**src/rtl/a_igual_b_scanner.sv**
```systemverilog
// a_igual_b_scanner
// -----------------------------------------------------------------------------
// Search sequencer placed in front of a registered equality comparator
// (a_igual_b). It keeps a small operand table. On start it presents the
// latched key and each table entry to the comparator, one entry at a time,
// and reports the lowest index whose registered comparator result was 1.
//
// Ports
//   clk_i          single clock, rising-edge
//   reset_i        synchronous active-high reset (also clears the table)
//   wr_en_i        table write strobe (ignored while busy)
//   wr_addr_i      table write address
//   wr_data_i      table write data
//   start_i        begin a search (accepted only in IDLE)
//   key_i          search key, latched when start is accepted
//   cmp_a_o        comparator operand A (latched key)
//   cmp_b_o        comparator operand B (table entry under test)
//   cmp_enable_o   comparator enable, high in ISSUE
//   cmp_result_i   registered equality flag from the comparator
//   busy_o         search in progress
//   done_o         one-cycle completion pulse
//   found_o        search hit flag, held until the next accepted start
//   match_idx_o    lowest matching index, 0 when nothing matched
// -----------------------------------------------------------------------------
module a_igual_b_scanner #(
  parameter int INPUTSIZE = 8,
  parameter int DEPTH     = 8,
  parameter int IDXSIZE   = 3
) (
  input  logic                 clk_i,
  input  logic                 reset_i,
  input  logic                 wr_en_i,
  input  logic [IDXSIZE-1:0]   wr_addr_i,
  input  logic [INPUTSIZE-1:0] wr_data_i,
  input  logic                 start_i,
  input  logic [INPUTSIZE-1:0] key_i,
  output logic [INPUTSIZE-1:0] cmp_a_o,
  output logic [INPUTSIZE-1:0] cmp_b_o,
  output logic                 cmp_enable_o,
  input  logic                 cmp_result_i,
  output logic                 busy_o,
  output logic                 done_o,
  output logic                 found_o,
  output logic [IDXSIZE-1:0]   match_idx_o
);

  typedef enum logic [1:0] {
    S_IDLE  = 2'd0,
    S_ISSUE = 2'd1,
    S_WAIT  = 2'd2,
    S_DONE  = 2'd3
  } state_e;

  localparam logic [IDXSIZE-1:0] LAST_IDX = IDXSIZE'(DEPTH - 1);

  state_e                 state_q, state_d;
  logic [INPUTSIZE-1:0]   key_q, key_d;
  logic [IDXSIZE-1:0]     idx_q, idx_d;
  logic                   found_q, found_d;
  logic [IDXSIZE-1:0]     match_idx_q, match_idx_d;
  logic [INPUTSIZE-1:0]   table_q [DEPTH];

  // Operand table: writes only land while idle, so a search sees a frozen table.
  // A write in the same cycle as an accepted start commits on that edge and is
  // therefore visible to the first ISSUE.
  always_ff @(posedge clk_i) begin
    if (reset_i) begin
      for (int i = 0; i < DEPTH; i++) begin
        table_q[i] <= '0;
      end
    end else if (wr_en_i && (state_q == S_IDLE)) begin
      table_q[wr_addr_i] <= wr_data_i;
    end
  end

  // Sequencer state and result registers.
  always_ff @(posedge clk_i) begin
    if (reset_i) begin
      state_q     <= S_IDLE;
      key_q       <= '0;
      idx_q       <= '0;
      found_q     <= 1'b0;
      match_idx_q <= '0;
    end else begin
      state_q     <= state_d;
      key_q       <= key_d;
      idx_q       <= idx_d;
      found_q     <= found_d;
      match_idx_q <= match_idx_d;
    end
  end

  // Next-state logic. cmp_result_i is looked at only in WAIT: the comparator
  // registers its answer on the edge that ends ISSUE, and outside WAIT it may
  // be undefined.
  always_comb begin
    state_d     = state_q;
    key_d       = key_q;
    idx_d       = idx_q;
    found_d     = found_q;
    match_idx_d = match_idx_q;
    case (state_q)
      S_IDLE: begin
        if (start_i) begin
          key_d       = key_i;
          idx_d       = '0;
          found_d     = 1'b0;
          match_idx_d = '0;
          state_d     = S_ISSUE;
        end else begin
          state_d = S_IDLE;
        end
      end
      S_ISSUE: begin
        state_d = S_WAIT;
      end
      S_WAIT: begin
        if (cmp_result_i == 1'b1) begin
          found_d     = 1'b1;
          match_idx_d = idx_q;
          state_d     = S_DONE;
        end else if (idx_q == LAST_IDX) begin
          found_d     = 1'b0;
          match_idx_d = '0;
          state_d     = S_DONE;
        end else begin
          idx_d   = idx_q + IDXSIZE'(1);
          state_d = S_ISSUE;
        end
      end
      S_DONE: begin
        state_d = S_IDLE;
      end
      default: begin
        state_d = S_IDLE;
      end
    endcase
  end

  // All outputs decode from registers only.
  assign cmp_a_o      = key_q;
  assign cmp_b_o      = table_q[idx_q];
  assign cmp_enable_o = (state_q == S_ISSUE);
  assign busy_o       = (state_q != S_IDLE);
  assign done_o       = (state_q == S_DONE);
  assign found_o      = found_q;
  assign match_idx_o  = match_idx_q;

endmodule

```
**config.mk**
```make
export PLATFORM = asap7
export DESIGN_NAME = a_igual_b_scanner
export DESIGN_NICKNAME = d
export VERILOG_FILES = /design/src/rtl/a_igual_b_scanner.sv
export SDC_FILE = /design/constraint.sdc
export NUM_CORES = 1
export LEC_CHECK = 0
export ABC_CLOCK_PERIOD_IN_PS = 470
export BUFFER_PORTS_ARGS = -buffer_cell BUFx4_ASAP7_75t_R
export CAP_MARGIN = 15
export CORE_ASPECT_RATIO = 1.2
export CORE_MARGIN = 1.2
export CORE_UTILIZATION = 59
export CORNER = WC
export DETAILED_ROUTE_END_ITERATION = 10
export GPL_TIMING_DRIVEN = 0
export PLACE_DENSITY = 0.81
export REMOVE_ABC_BUFFERS = 1
export SYNTH_ARGS = -nofsm -noshare
export SYNTH_HDL_FRONTEND = slang
export SYNTH_SLANG_ARGS = --single-unit
```
**constraint.sdc**
```tcl
# times in ps, capacitances in fF
create_clock -name clk_i -period 470 [get_ports clk_i]
set_input_delay 94 -clock clk_i [delete_from_list [all_inputs] [get_ports clk_i]]
set_output_delay 94 -clock clk_i [all_outputs]
set_load 5 [all_outputs]
```
# After elaboration in Yosys (flattened, before gate mapping)
# Memory sizes are Yosys's and may differ from the RTL's. A register that Yosys moved wholly into a read port is not among the register bits.
# Cells that the tools add are included.
[word_totals]
regBits = 17
ramBits = 64
input_bits = 24
output_inout_bits = 23
wordCells = 48
n_memories = 1
[mem_list]
columns = ["memory", "words", "width", "rd", "rd_ports_with_merged_regs", "write_ports", "line_no", "rtl"]
rows = [
  ["table_q", 8, 8, 1, 1, 8, "61", "logic [INPUTSIZE-1:0] table_q [DEPTH];"],
]
[op_classes]
addsub = 1
n_eq_ne = 8
muxes = 25
reduce_logical = 8
[ops]
columns = ["op", "count"]
rows = [
  ["3-bit 2-to-1 mux", 8],
  ["3-bit case mux with 2 select lines", 2],
  ["1-bit 2-to-1 mux", 10],
  ["8-bit 2-to-1 mux", 1],
  ["2-bit case mux with 4 select lines", 1],
  ["8-bit OR reduction", 1],
  ["2-bit != test (second input constant)", 3],
  ["2-bit == test (second input constant)", 2],
  ["2-bit 2-to-1 mux", 2],
  ["4-bit AND reduction", 1],
  ["2-bit nonzero test", 2],
  ["3-bit by 1-bit adder with 3-bit output (second input constant)", 1],
  ["3-bit == test (second input constant)", 1],
  ["3-bit != test (second input constant)", 1],
  ["3-bit AND reduction", 1],
  ["2-bit by 1-bit == test with 1-bit output (second input constant)", 1],
  ["2-bit zero test", 1],
  ["1-bit case mux with 2 select lines", 1],
  ["2-bit AND reduction", 1],
  ["1-bit logical AND", 1],
]

# Logic depth before layout (Yosys ltp)
# Gate-level depths: netlist of run 1.
[depth]
ltp_word = 7
ltp_mapped = 8
depth_no_buf = 5

# Worst setup path before layout of run 1
# Ideal clock, no wire load.
[synth_timing]
kind = "register to output"
start = "register with a tool-made name"
end = "output cmp_b_o[3]"
arrival_ps = 337.4
t_required_ps = 376.0
slack_ps = 38.6
stages_incl_launch_ff = 7
n_path_buf = 2
cell_sequence = "DFFHQNx1 -> BUFx2 -> BUFx2 -> NAND2x1 -> OA211x2 -> OR3x1 -> OA21x2"
[synth_rtl]
columns = ["element", "line_no", "rtl"]
rows = [
  ["end, declared", "38", "output logic [INPUTSIZE-1:0] cmp_b_o,"],
]

==> results of run 1 <==
==> cell families (layout without fill, tap and decap cells) <==
kind of cell    count (synthesis)  count (layout)  share of synthesized area [%]
compound gates                164             164                           28.1
buf+inv                        98             131                           9.66
flops                          84              84                           40.2
simple gates                  131             131                           22.0
==> power by group <==
| group | switching [mW] | total [mW] | internal [mW] |
|---|---|---|---|
| Clock | 0.0531 | 0.107 | 0.0542 |
| Sequential | 0.00359 | 0.177 | 0.174 |
| Combinational | 0.0256 | 0.0479 | 0.0216 |
| Total | 0.0823 | 0.333 | 0.249 |
==> metrics by stage <==
step	TNS [ps]	setup slack, ps	std cells	util (%)	instance area, um^2
floorplan	-1614	-218	435	-	57.5
global placement	-13382	-330	561	65.1	64.5
detailed placement	-11953	-277	563	65.7	65.1
CTS	-615	-80.9	589	69.5	68.9
global route	-714	-93.4	590	69.8	69.2
finish	-623	-82.5	590	69.8	69.2
==> Yosys cell counts, types with 2 or more instances <==
library cell	count	share of area (%)
AND3x1_ASAP7_75t_R	19	2.7
NOR2x1_ASAP7_75t_R	27	3.9
OAI21x1_ASAP7_75t_R	17	3.3
OA21x2_ASAP7_75t_R	27	4.5
BUFx2_ASAP7_75t_R	33	4.0
OR5x1_ASAP7_75t_R	2	0.38
INVx1_ASAP7_75t_R	55	4.0
NOR2x2_ASAP7_75t_R	2	0.48
NOR3x1_ASAP7_75t_R	17	4.5
NAND2x1_ASAP7_75t_R	32	4.6
AND2x2_ASAP7_75t_R	5	0.72
AO21x2_ASAP7_75t_R	8	1.3
OAI22x1_ASAP7_75t_R	3	0.72
OA211x2_ASAP7_75t_R	49	9.4
BUFx6f_ASAP7_75t_R	3	0.72
OR4x1_ASAP7_75t_R	2	0.34
BUFx3_ASAP7_75t_R	6	0.86
OR2x2_ASAP7_75t_R	9	1.3
AO21x1_ASAP7_75t_R	58	8.3
AND5x2_ASAP7_75t_R	2	0.96
DFFHQNx1_ASAP7_75t_R	84	40
OR3x1_ASAP7_75t_R	11	1.6
==> layer usage <==
| metal | track usage (%) | part of all wire (%) | vias to the layer above |
|---|---|---|---|
| M7 | 0 | 0 | - |
| M6 | 0 | 0 | 0 |
| M5 | 2.76 | 2.1 | 0 |
| M4 | 2.69 | 11 | 25 |
| M3 | 19.1 | 49 | 281 |
| M2 | 22.1 | 39 | 2300 |
| M1 | - | - | 1676 |
==> worst paths after layout <==
check | cells after the start | end | startpoint | slack (ps)
setup / recovery | 6 | cmp_b_o[5] | register | -83
hold / removal | 2 | table_q[7][0]$_SDFFCE_PN0P_ | wr_data_i[0] | 51
setup reg to reg | 5 | table_q[6][2]$_SDFFCE_PN0P_ | state_q[0]$_SDFF_PP0_ | 14
hold reg to reg | 1 | found_o$_SDFFE_PP0P_ | found_o$_SDFFE_PP0P_ | 78
==> cells in the final DEF (no fill, tap or decap), types with 2 or more instances in the layout <==
master / n
DFFHQNx1_ASAP7_75t_R: 82
AO21x1_ASAP7_75t_R: 58
INVx1_ASAP7_75t_R: 53
OA211x2_ASAP7_75t_R: 49
BUFx4_ASAP7_75t_R: 46
NAND2x1_ASAP7_75t_R: 32
NOR2x1_ASAP7_75t_R: 27
OA21x2_ASAP7_75t_R: 27
AND3x1_ASAP7_75t_R: 19
OAI21x1_ASAP7_75t_R: 17
NOR3x1_ASAP7_75t_R: 17
OR3x1_ASAP7_75t_R: 11
BUFx6f_ASAP7_75t_R: 10
OR2x2_ASAP7_75t_R: 9
AO21x2_ASAP7_75t_R: 8
BUFx2_ASAP7_75t_R: 6
AND2x2_ASAP7_75t_R: 5
BUFx10_ASAP7_75t_R: 4
OAI22x1_ASAP7_75t_R: 3
BUFx12f_ASAP7_75t_R: 3
OR5x1_ASAP7_75t_R: 2
AND5x2_ASAP7_75t_R: 2
OR4x1_ASAP7_75t_R: 2
NOR2x2_ASAP7_75t_R: 2
BUFx16f_ASAP7_75t_R: 2
BUFx3_ASAP7_75t_R: 2
==> sequential cells by signal, indices dropped and copies added (netlist names), named ones only <==
signal	flops
idx_q	3
found_o	1
cmp_a_o	8
match_idx_o	3
table_q	64
state_q	2
==> critical path, cell delays in order (launching register included) <==
cell	delay, ps
DFFHQNx3_ASAP7_75t_R	126
BUFx6f_ASAP7_75t_R	46
BUFx16f_ASAP7_75t_R	35
OA211x2_ASAP7_75t_R	47
AO21x1_ASAP7_75t_R	37
OA21x2_ASAP7_75t_R	41
BUFx6f_ASAP7_75t_R	32
==> timing repair <==
| item | CTS | global route |
|---|---|---|
| setup buffers | 6 | 0 |
| gates cloned | 4 | 1 |
| gates resized for setup | 33 | 4 |
| pin swaps | 5 | 1 |
| endpoints found under the setup margin | 56 | 29 |
==> final cells by class <==
| cell class | instances | area, um^2 | share of cell area, % |
|---|---|---|---|
| timing repair buffer | 59 | 7.42 | 10.7 |
| inverter | 56 | 2.57 | 3.71 |
| clock buffer | 16 | 1.82 | 2.63 |
| tap | 80 | 2.33 | 3.37 |
| sequential | 84 | 24.5 | 35.5 |
| multi-input combinational | 295 | 30.5 | 44.1 |
==> results.md, run 1 <==
* Die span in x at 11.7 um
* Number of buffers inserted for hold repair after clock tree synthesis at 0
* I/O pin count at 47
* Routed len/inst at 2.05 um
* Count of warnings emitted by yosys at 1
* Sequential share of the synthesized area at 40.2%
* Kind of launch point of the worst setup path: register
* Number of standard cells after synthesis at 477
* Hold Worst Slack at 50.6 ps
* Fmax at 1810 MHz
* Grt total ovfl at 0
* Antenna diode instance count at 0
* Port Buffers at 46
* M4 routed wirelength at 129 um
* Post-synthesis cell type count at 28
* CTS Sinks at 84
* Finish-stage setup viols at 8
* Insertion delay of the later-clocked pin in the worst-skew pair at 93 ps
* Remaining routing DRC violations at 0
* Proportion of register bits with asynchronous set or reset after synthesis at 0%
* Final period util at 118%
* Setup CP Type: register to primary output
* Post-synthesis register bit count at 84
* Setup repair after global routing missed its margin: yes
* Wire length on M3 at 590 um
* Count of standard-cell rows at 40
* Post-route ant nets at 0
* Final worst slack at -82.5 ps
* Critical Path AT at 459 ps
* Final critical-path required period at 553 ps
* Area growth from synthesis to layout at 13.7%
* Clock slew seen by the registers of the worst setup and hold paths at 40 ps
* Max Cap Violations at 0
* Layout net count at 529
* Number of global-route vias before repair at 3920
* Worst IR drop on VDD at 0.00231 V
* Fraction of final layout cells with drive strength greater than 1 at 36.3%
* Worst min path class: input pin to register
* DIE AREA at 158 um^2
* Syn avg cell area at 0.128 um^2
* Largest net degree at the start of global routing at 56
* Via density per instance at 7.26
* TritonCTS clock tree: built
* Routed Wire Length at 1210 um
* Result of the run: finished, violations left
* Required @ worst endpoint at 376 ps
* Root buffer selected by CTS: BUFx4_ASAP7_75t_R
* Leak Pwr at 1030 nW
* Cell area after technology mapping at 60.9 um^2
* Number of H-tree levels at 3
* Global-route usage over all layers at 9.56%
* Height of the chip at 13.5 um
* Detailed-placement wirelength estimate at 775 um
* Number of clock buffers inserted by TritonCTS at 9
* Violations in the final reports: setup timing
* Max-slew violation total from the final report at 0
* Total routed wire length on the M2 layer at 467 um
* Actual transition at the worst max-transition pin at 271 ps
* Core Area at 99.1 um^2
* Vias at 4282
* Power per cell area at 4810 nW/um^2
* Top FF cell, synth: DFFHQNx1_ASAP7_75t_R
* DRT iter0 DRCs at 107
* Crit-path max FO at 8
* Placer Congestion at 0.555
* Number of buffers between clock root and the deepest sink at 2
* Wire length of the first global-routing pass at 1930 um
* Initial Util at 61.4%
* Fin. Hold Viols at 0
* DRT Pass-1 Iters at 4
* Fillcell total at 519
* Max_slew headroom at 15.3%
* Sort of element at the end of the critical path: primary output
* Total power draw at 0.333 mW
* Final worst clock skew at 6.34 ps
Note: power is estimated with default switching activity, not from simulation.
==> inputs of run 2 (changes only) <==
- PLACE_DENSITY: 0.81 -> 0.82
==> results.md, run 2 (synthesis results as in run 1) <==
* Actual transition at the worst max-transition pin at 271 ps (about the same)
* DRT iter0 DRCs at 94 (was 107)
* Instance count along the most critical hold path at 2 (unchanged)
* Fraction of final layout cells with drive strength greater than 1 at 36.1% (was 36.3%)
* Layout net count at 526 (was 529)
* Most common cell after layout, fill and taps aside: DFFHQNx1_ASAP7_75t_R (unchanged)
* Hold Worst Slack at 49.6 ps (was 50.6 ps)
* Total power draw at 0.324 mW (was 0.333 mW)
* Leak Pwr at 1030 nW (about the same)
* Slowest cell on the critical path: DFFHQNx3_ASAP7_75t_R (unchanged)
* Port Buffers at 46 (unchanged)
* Top delay family on crit path: flip-flops (unchanged)
* Start of the worst register-to-register path: state_q[0]$_SDFF_PP0_ (unchanged)
* Max-slew violation total from the final report at 0 (unchanged)
* Max_slew headroom at 15.5% (was 15.3%)
* Number of H-tree levels at 3 (unchanged)
* Wire length of the first global-routing pass at 2010 um (was 1930 um)
* Number of buffers inserted for hold repair after clock tree synthesis at 0 (unchanged)
* Remaining routing DRC violations at 0 (unchanged)
* Routed len/inst at 2.12 um (was 2.05 um)
* Worst min-delay path endpoint: table_q[1][6]$_SDFFCE_PN0P_ (was table_q[7][0]$_SDFFCE_PN0P_)
* Cells traversed along the worst timing path: BUFx12f -> BUFx16f -> OA211x2 -> OR3x1 -> OA21x2 -> BUFx6f (was BUFx6f -> BUFx16f -> OA211x2 -> AO21x1 -> OA21x2 -> BUFx6f)
* Sort of element at the end of the critical path: primary output (unchanged)
* Required @ worst endpoint at 376 ps (about the same)
* FF-to-FF setup slack at 12 ps (was 14 ps)
* Insertion delay of the later-clocked pin in the worst-skew pair at 93 ps (about the same)
* Fraction of the core area covered by cells at the end of the flow at 69.5% (was 69.8%)
* Depth of the worst register-to-register path at 5 (unchanged)
* Max Cap Violations at 0 (unchanged)
* Count of standard-cell rows at 40 (unchanged)
* CTS Sinks at 84 (unchanged)
* Fraction of power consumed by sequential logic at 54.7% (was 53.3%)
* Clock slew seen by the registers of the worst setup and hold paths at 39 ps (was 40 ps)
* Detailed-placement wirelength estimate at 757 um (was 775 um)
* Area after DPL at 65.2 um^2 (was 65.1 um^2)
* Critical Path AT at 449 ps (was 459 ps)
* Power per cell area at 4710 nW/um^2 (was 4810 nW/um^2)
* Setup CP Type: register to primary output (unchanged)
* Final period util at 115% (was 118%)
* Die span in x at 11.7 um (unchanged)
* Area growth from synthesis to layout at 13.2% (was 13.7%)
* Post-route ant nets at 0 (unchanged)
* Final worst clock skew at 6.12 ps (was 6.34 ps)
* Register with the most flip-flops: table_q (unchanged)
* Final instance count without filler cells at 587 (was 590)
* Final critical-path required period at 543 ps (was 553 ps)
* Switching share of power at 25.5% (was 24.7%)
* Height of the chip at 13.5 um (unchanged)
* Placer Congestion at 0.556 (was 0.555)
* Setup repair after global routing missed its margin: yes (unchanged)
* Worst IR drop on VDD at 0.00171 V (was 0.00231 V)
* Violations in the final reports: setup timing (unchanged)
* Routed Wire Length at 1240 um (was 1210 um)
* Fin. Hold Viols at 0 (unchanged)
* Finish-stage setup viols at 24 (was 8)
* Finished Cell Area at 68.9 um^2 (was 69.2 um^2)
* Worst min path class: input pin to register (unchanged)
* Endpoint of the worst-slack reg-to-reg timing path: table_q[0][1]$_SDFFCE_PN0P_ (was table_q[6][2]$_SDFFCE_PN0P_)
* Final worst slack at -72.7 ps (was -82.5 ps)
* Share of total power in the clock network at 30.5% (was 32.3%)
* Crit-path max FO at 13 (was 8)
* Number of buffers between clock root and the deepest sink at 2 (unchanged)
* Largest incremental delay on the critical path at 116 ps (was 126 ps)
* I/O pin count at 47 (unchanged)
* Core Area at 99.1 um^2 (unchanged)
* Grt total ovfl at 0 (unchanged)
* DIE AREA at 158 um^2 (unchanged)
* Via density per instance at 7.34 (was 7.26)
* Vias at 4309 (was 4282)
* Beginning of the worst hold path: wr_data_i[6] (was wr_data_i[0])
* Fmax at 1840 MHz (was 1810 MHz)
* Comb pwr share at 14.8% (was 14.4%)
* Kind of launch point of the worst setup path: register (unchanged)
* Internal power summed over all cells at 0.241 mW (was 0.249 mW)
* Result of the run: finished, violations left (unchanged)
* Number of clock buffers inserted by TritonCTS at 9 (unchanged)
* Number of flip-flops under the largest register name at 64 (unchanged)
* Number of buffer and inverter stages on the critical path at 3 (unchanged)
* TritonCTS clock tree: built (unchanged)
* Global-route usage over all layers at 9.97% (was 9.56%)
* Placed cells at 563 (unchanged)
* Number of global-route vias before repair at 4087 (was 3920)
* DRT Pass-1 Iters at 4 (unchanged)
* Antenna diode instance count at 0 (unchanged)
* Largest net degree at the start of global routing at 56 (unchanged)
* Net switching power of the design at 0.0827 mW (was 0.0823 mW)
* Root buffer selected by CTS: BUFx4_ASAP7_75t_R (unchanged)
* Most frequent cells in the layout: 82 x DFFHQNx1_ASAP7_75t_R, 58 x AO21x1_ASAP7_75t_R, 53 x INVx1_ASAP7_75t_R (unchanged)
* Initial Util at 61.4% (unchanged)
-- run 2: cell types whose count changed in the layout (fill, tap and decap cells not counted), moves of 2 or more --
cell / before / now
BUFx10_ASAP7_75t_R: 4 / 1
BUFx4f_ASAP7_75t_R: 1 / 4
BUFx2_ASAP7_75t_R: 6 / 4
BUFx6f_ASAP7_75t_R: 10 / 8
BUFx12f_ASAP7_75t_R: 3 / 5
-- run 2: worst max path at each step --
stage                     slack [ps]                     endpoint  depth (start not counted)
after detailed placement        -264  table_q[3][6]$_SDFFCE_PN0P_                          5
after global routing             -85                   cmp_b_o[7]                          6
after CTS                        -73                   cmp_b_o[7]                          6
after global placement          -329                   cmp_b_o[0]                          5
final                            -73                   cmp_b_o[7]                          6
after floorplan                 -218                   cmp_b_o[0]                          4
-- run 2: what timing repair did --
item	CTS	global route
endpoints found under the hold margin	0	0
endpoints found under the setup margin	56	25
resized for setup	33	2
gates cloned	4	0
pin swaps	5	5
setup buffers	4	0
-- run 2: per-stage QoR --
step,setup slack (ps),setup TNS [ps]
2_1_floorplan,-218,-1614
3_3_place_gp,-329,-13360
3_5_place_dp,-264,-11503
4_1_cts,-73.1,-556
5_1_grt,-84.8,-650
6_report,-72.7,-590
-- run 2: final cells by class --
cell class	instances	area [um^2]
Fill cell	497	30.3
Clock inverter	1	0.0729
Clock buffer	15	1.57
Timing Repair Buffer	56	7.29
Sequential cell	84	24.5
Tap cell	80	2.33
Inverter	56	2.57
Multi-Input combinational cell	295	30.5
-- run 2: metal layers --
metal,global-route usage (%),vias to the layer above,wire (um)
M6,0,0,0
M7,0,-,0
M4,2.61,26,141
M3,20.4,305,616
M1,-,1670,-
M5,2.76,0,26
M2,22.6,2308,459
-- run 2: power groups by stage --
stage          clock, mW  sequential (mW)  combinational, mW
4_1_cts           0.0992            0.177             0.0479
5_1_grt            0.105            0.177             0.0499
3_3_place_gp           0            0.184             0.0459
2_1_floorplan          0            0.184             0.0290
3_5_place_dp           0            0.184             0.0464
6_report          0.0990            0.177             0.0479
-- run 2: worst reg2reg max path: cells and delay by family, from the launching register on --
family                 cells  stage delay (ps)
AOI/OAI and AO/OA          2               74
and+or+nand+nor            2              225
DFF                        1              120
buffers and inverters      1               17
==> inputs of run 3 (changes only) <==
--- a/config.mk
+++ b/config.mk
@@ -15,5 +15,5 @@
 export DETAILED_ROUTE_END_ITERATION = 10
 export GPL_TIMING_DRIVEN = 0
-export PLACE_DENSITY = 0.82
+export PLACE_DENSITY = 0.79
 export REMOVE_ABC_BUFFERS = 1
 export SYNTH_ARGS = -nofsm -noshare
==> constraint.sdc (replaced) <==
# times in ps, capacitances in fF
create_clock -name clk_i -period 470 [get_ports clk_i]
set_input_delay 47 -clock clk_i [delete_from_list [all_inputs] [get_ports clk_i]]
set_output_delay 47 -clock clk_i [all_outputs]
set_load 5 [all_outputs]
==> results.md, run 3 (synthesis results as in run 1) <==
* Fin. Hold Viols at 0 (unchanged)
* Grt total ovfl at 0 (unchanged)
* Crit-path max FO at 8 (was 13)
* Most frequent cells in the layout: 82 x DFFHQNx1_ASAP7_75t_R, 58 x AO21x1_ASAP7_75t_R, 53 x INVx1_ASAP7_75t_R (unchanged)
* Total routed wire length on the M2 layer at 442 um (was 459 um)
* Placer Congestion at 0.554 (was 0.556)
* Actual transition at the worst max-transition pin at 258 ps (was 271 ps)
* DRT iter0 DRCs at 125 (was 94)
* Number of clock buffers inserted by TritonCTS at 9 (unchanged)
* Antenna diode instance count at 0 (unchanged)
* Core Area at 99.1 um^2 (unchanged)
* Setup repair after global routing missed its margin: yes (unchanged)
* Wire length of the first global-routing pass at 1900 um (was 2010 um)
* Fillcell total at 523 (was 497)
* Wire length on M3 at 589 um (was 616 um)
* Port Buffers at 46 (unchanged)
* Max_slew headroom at 19.3% (was 15.5%)
* Number of buffers between clock root and the deepest sink at 2 (unchanged)
* Total power draw at 0.332 mW (was 0.324 mW)
* Most frequent cell on the critical path: BUFx6f_ASAP7_75t_R
* Final worst clock skew at 5.97 ps (was 6.12 ps)
* Remaining routing DRC violations at 0 (unchanged)
* Max Cap Violations at 0 (unchanged)
* Cells traversed along the worst timing path: BUFx6f -> BUFx16f -> OA211x2 -> OR3x1 -> OA21x2 -> BUFx6f (was BUFx12f -> BUFx16f -> OA211x2 -> OR3x1 -> OA21x2 -> BUFx6f)
* Gr busiest metal: M2 (unchanged)
* Finished Cell Area at 69.2 um^2 (was 68.9 um^2)
* Most common cell after layout, fill and taps aside: DFFHQNx1_ASAP7_75t_R (unchanged)
* Number of flip-flops under the largest register name at 64 (unchanged)
* Placed cells at 563 (unchanged)
* Via density per instance at 7.15 (was 7.34)
* Detailed-placement wirelength estimate at 777 um (was 757 um)
* GR M3 Demand/Resource at 19.2% (was 20.4%)
* Final worst slack at -40.3 ps (was -72.7 ps)
* Global-route usage over all layers at 9.40% (was 9.97%)
* Final instance count without filler cells at 592 (was 587)
* Area growth from synthesis to layout at 13.7% (was 13.2%)
* Vias at 4235 (was 4309)
* DIE AREA at 158 um^2 (unchanged)
* CTS Sinks at 84 (unchanged)
* Fmax at 1960 MHz (was 1840 MHz)
* Fraction of final layout cells with drive strength greater than 1 at 36.5% (was 36.1%)
* Count of standard-cell rows at 40 (unchanged)
* M4 track utilization from global routing at 3.15% (was 2.61%)
* Violations in the final reports: setup timing (unchanged)
* Post-route ant nets at 0 (unchanged)
* Register with the most flip-flops: table_q (unchanged)
* TritonCTS clock tree: built (unchanged)
* Finish-stage setup viols at 8 (was 24)
* Sort of element at the end of the critical path: primary output (unchanged)
* Largest incremental delay on the critical path at 124 ps (was 116 ps)
* Layout net count at 531 (was 526)
* Root buffer selected by CTS: BUFx4_ASAP7_75t_R (unchanged)
* Final critical-path required period at 510 ps (was 543 ps)
* Clock slew seen by the registers of the worst setup and hold paths at 38 ps (was 39 ps)
* Height of the chip at 13.5 um (unchanged)
* Routed len/inst at 2.00 um (was 2.12 um)
* Insertion delay of the later-clocked pin in the worst-skew pair at 93 ps (about the same)
* Max-slew violation total from the final report at 0 (unchanged)
* Top delay family on crit path: flip-flops (unchanged)
* Power per cell area at 4790 nW/um^2 (was 4710 nW/um^2)
* DRT Pass-1 Iters at 4 (unchanged)
* Worst IR drop on VDD at 0.00194 V (was 0.00171 V)
* Kind of launch point of the worst setup path: register (unchanged)
* Setup CP Type: register to primary output (unchanged)
* I/O pin count at 47 (unchanged)
* Required @ worst endpoint at 423 ps (was 376 ps)
* Hold Worst Slack at 5.32 ps (was 49.6 ps)
* Initial Util at 61.4% (unchanged)
* Number of global-route vias before repair at 3929 (was 4087)
* Critical Path AT at 463 ps (was 449 ps)
* Fraction of the core area covered by cells at the end of the flow at 69.8% (was 69.5%)
* Leak Pwr at 1030 nW (about the same)
* Die span in x at 11.7 um (unchanged)
* Number of H-tree levels at 3 (unchanged)
* Result of the run: finished, violations left (unchanged)
* Slowest cell on the critical path: DFFHQNx3_ASAP7_75t_R (unchanged)
* Grt M2 use at 21.2% (was 22.6%)
* M4 routed wirelength at 127 um (was 141 um)
* Area after DPL at 65.1 um^2 (was 65.2 um^2)
* Number of buffer and inverter stages on the critical path at 3 (unchanged)
* Largest net degree at the start of global routing at 56 (unchanged)
* Routed Wire Length at 1190 um (was 1240 um)
* Worst min path class: input pin to register (unchanged)
* Final period util at 109% (was 115%)
==> run 3: changes by cell type in the layout (fill, tap and decap cells not counted), sizes merged <==
cell and change:
INV +1, BUF +4
==> run 3: worst paths after layout <==
| kind | start | to | slack (ps) | cells past startpoint |
|---|---|---|---|---|
| setup reg to reg | state_q[0]$_SDFF_PP0_ | table_q[0][0]$_SDFFCE_PN0P_ | 21 | 5 |
| setup / recovery | register | cmp_b_o[4] | -40 | 6 |
| hold reg to reg | match_idx_o[0]$_SDFFE_PP0P_ | match_idx_o[0]$_SDFFE_PP0P_ | 79 | 1 |
| hold / removal | wr_data_i[3] | table_q[7][3]$_SDFFCE_PN0P_ | 5 | 2 |
==> run 3: metrics by stage <==
stage | setup slack, ps | setup TNS, ps
after floorplan | -171 | -1238
after global placement | -293 | -8776
after detailed placement | -209 | -7597
after CTS | -37.9 | -236
after global routing | -51.2 | -339
final | -40.3 | -247
==> run 3: timing repair <==
action	CTS	global route
resized for setup	34	1
setup buffers	6	0
gates cloned	5	0
pin swaps	9	2
endpoints found under the setup margin	40	24
hold buffers	0	2
hold endpoints to repair	0	2
==> run 3: per-layer routing <==
layer,up-vias,share of wire [%]
M7,-,0
M5,0,2.0
M4,25,11
M1,1680,-
M3,237,50
M2,2293,37
M6,0,0
==> run 3: cell type report <==
class                           instances  area (um^2)  share of cell area (%)
Multi-Input combinational cell        295         30.5                    44.1
Sequential cell                        84         24.5                    35.5
Timing Repair Buffer                   61         7.45                    10.8
Inverter                               56         2.55                    3.69
Tap cell                               80         2.33                    3.37
Clock buffer                           14         1.68                    2.42
Clock inverter                          2        0.146                   0.211
==> run 3: power by group <==
part           switching (mW)  internal, mW
Combinational          0.0255        0.0217
Sequential            0.00356         0.173
Clock                  0.0550        0.0513
Total                  0.0841         0.246
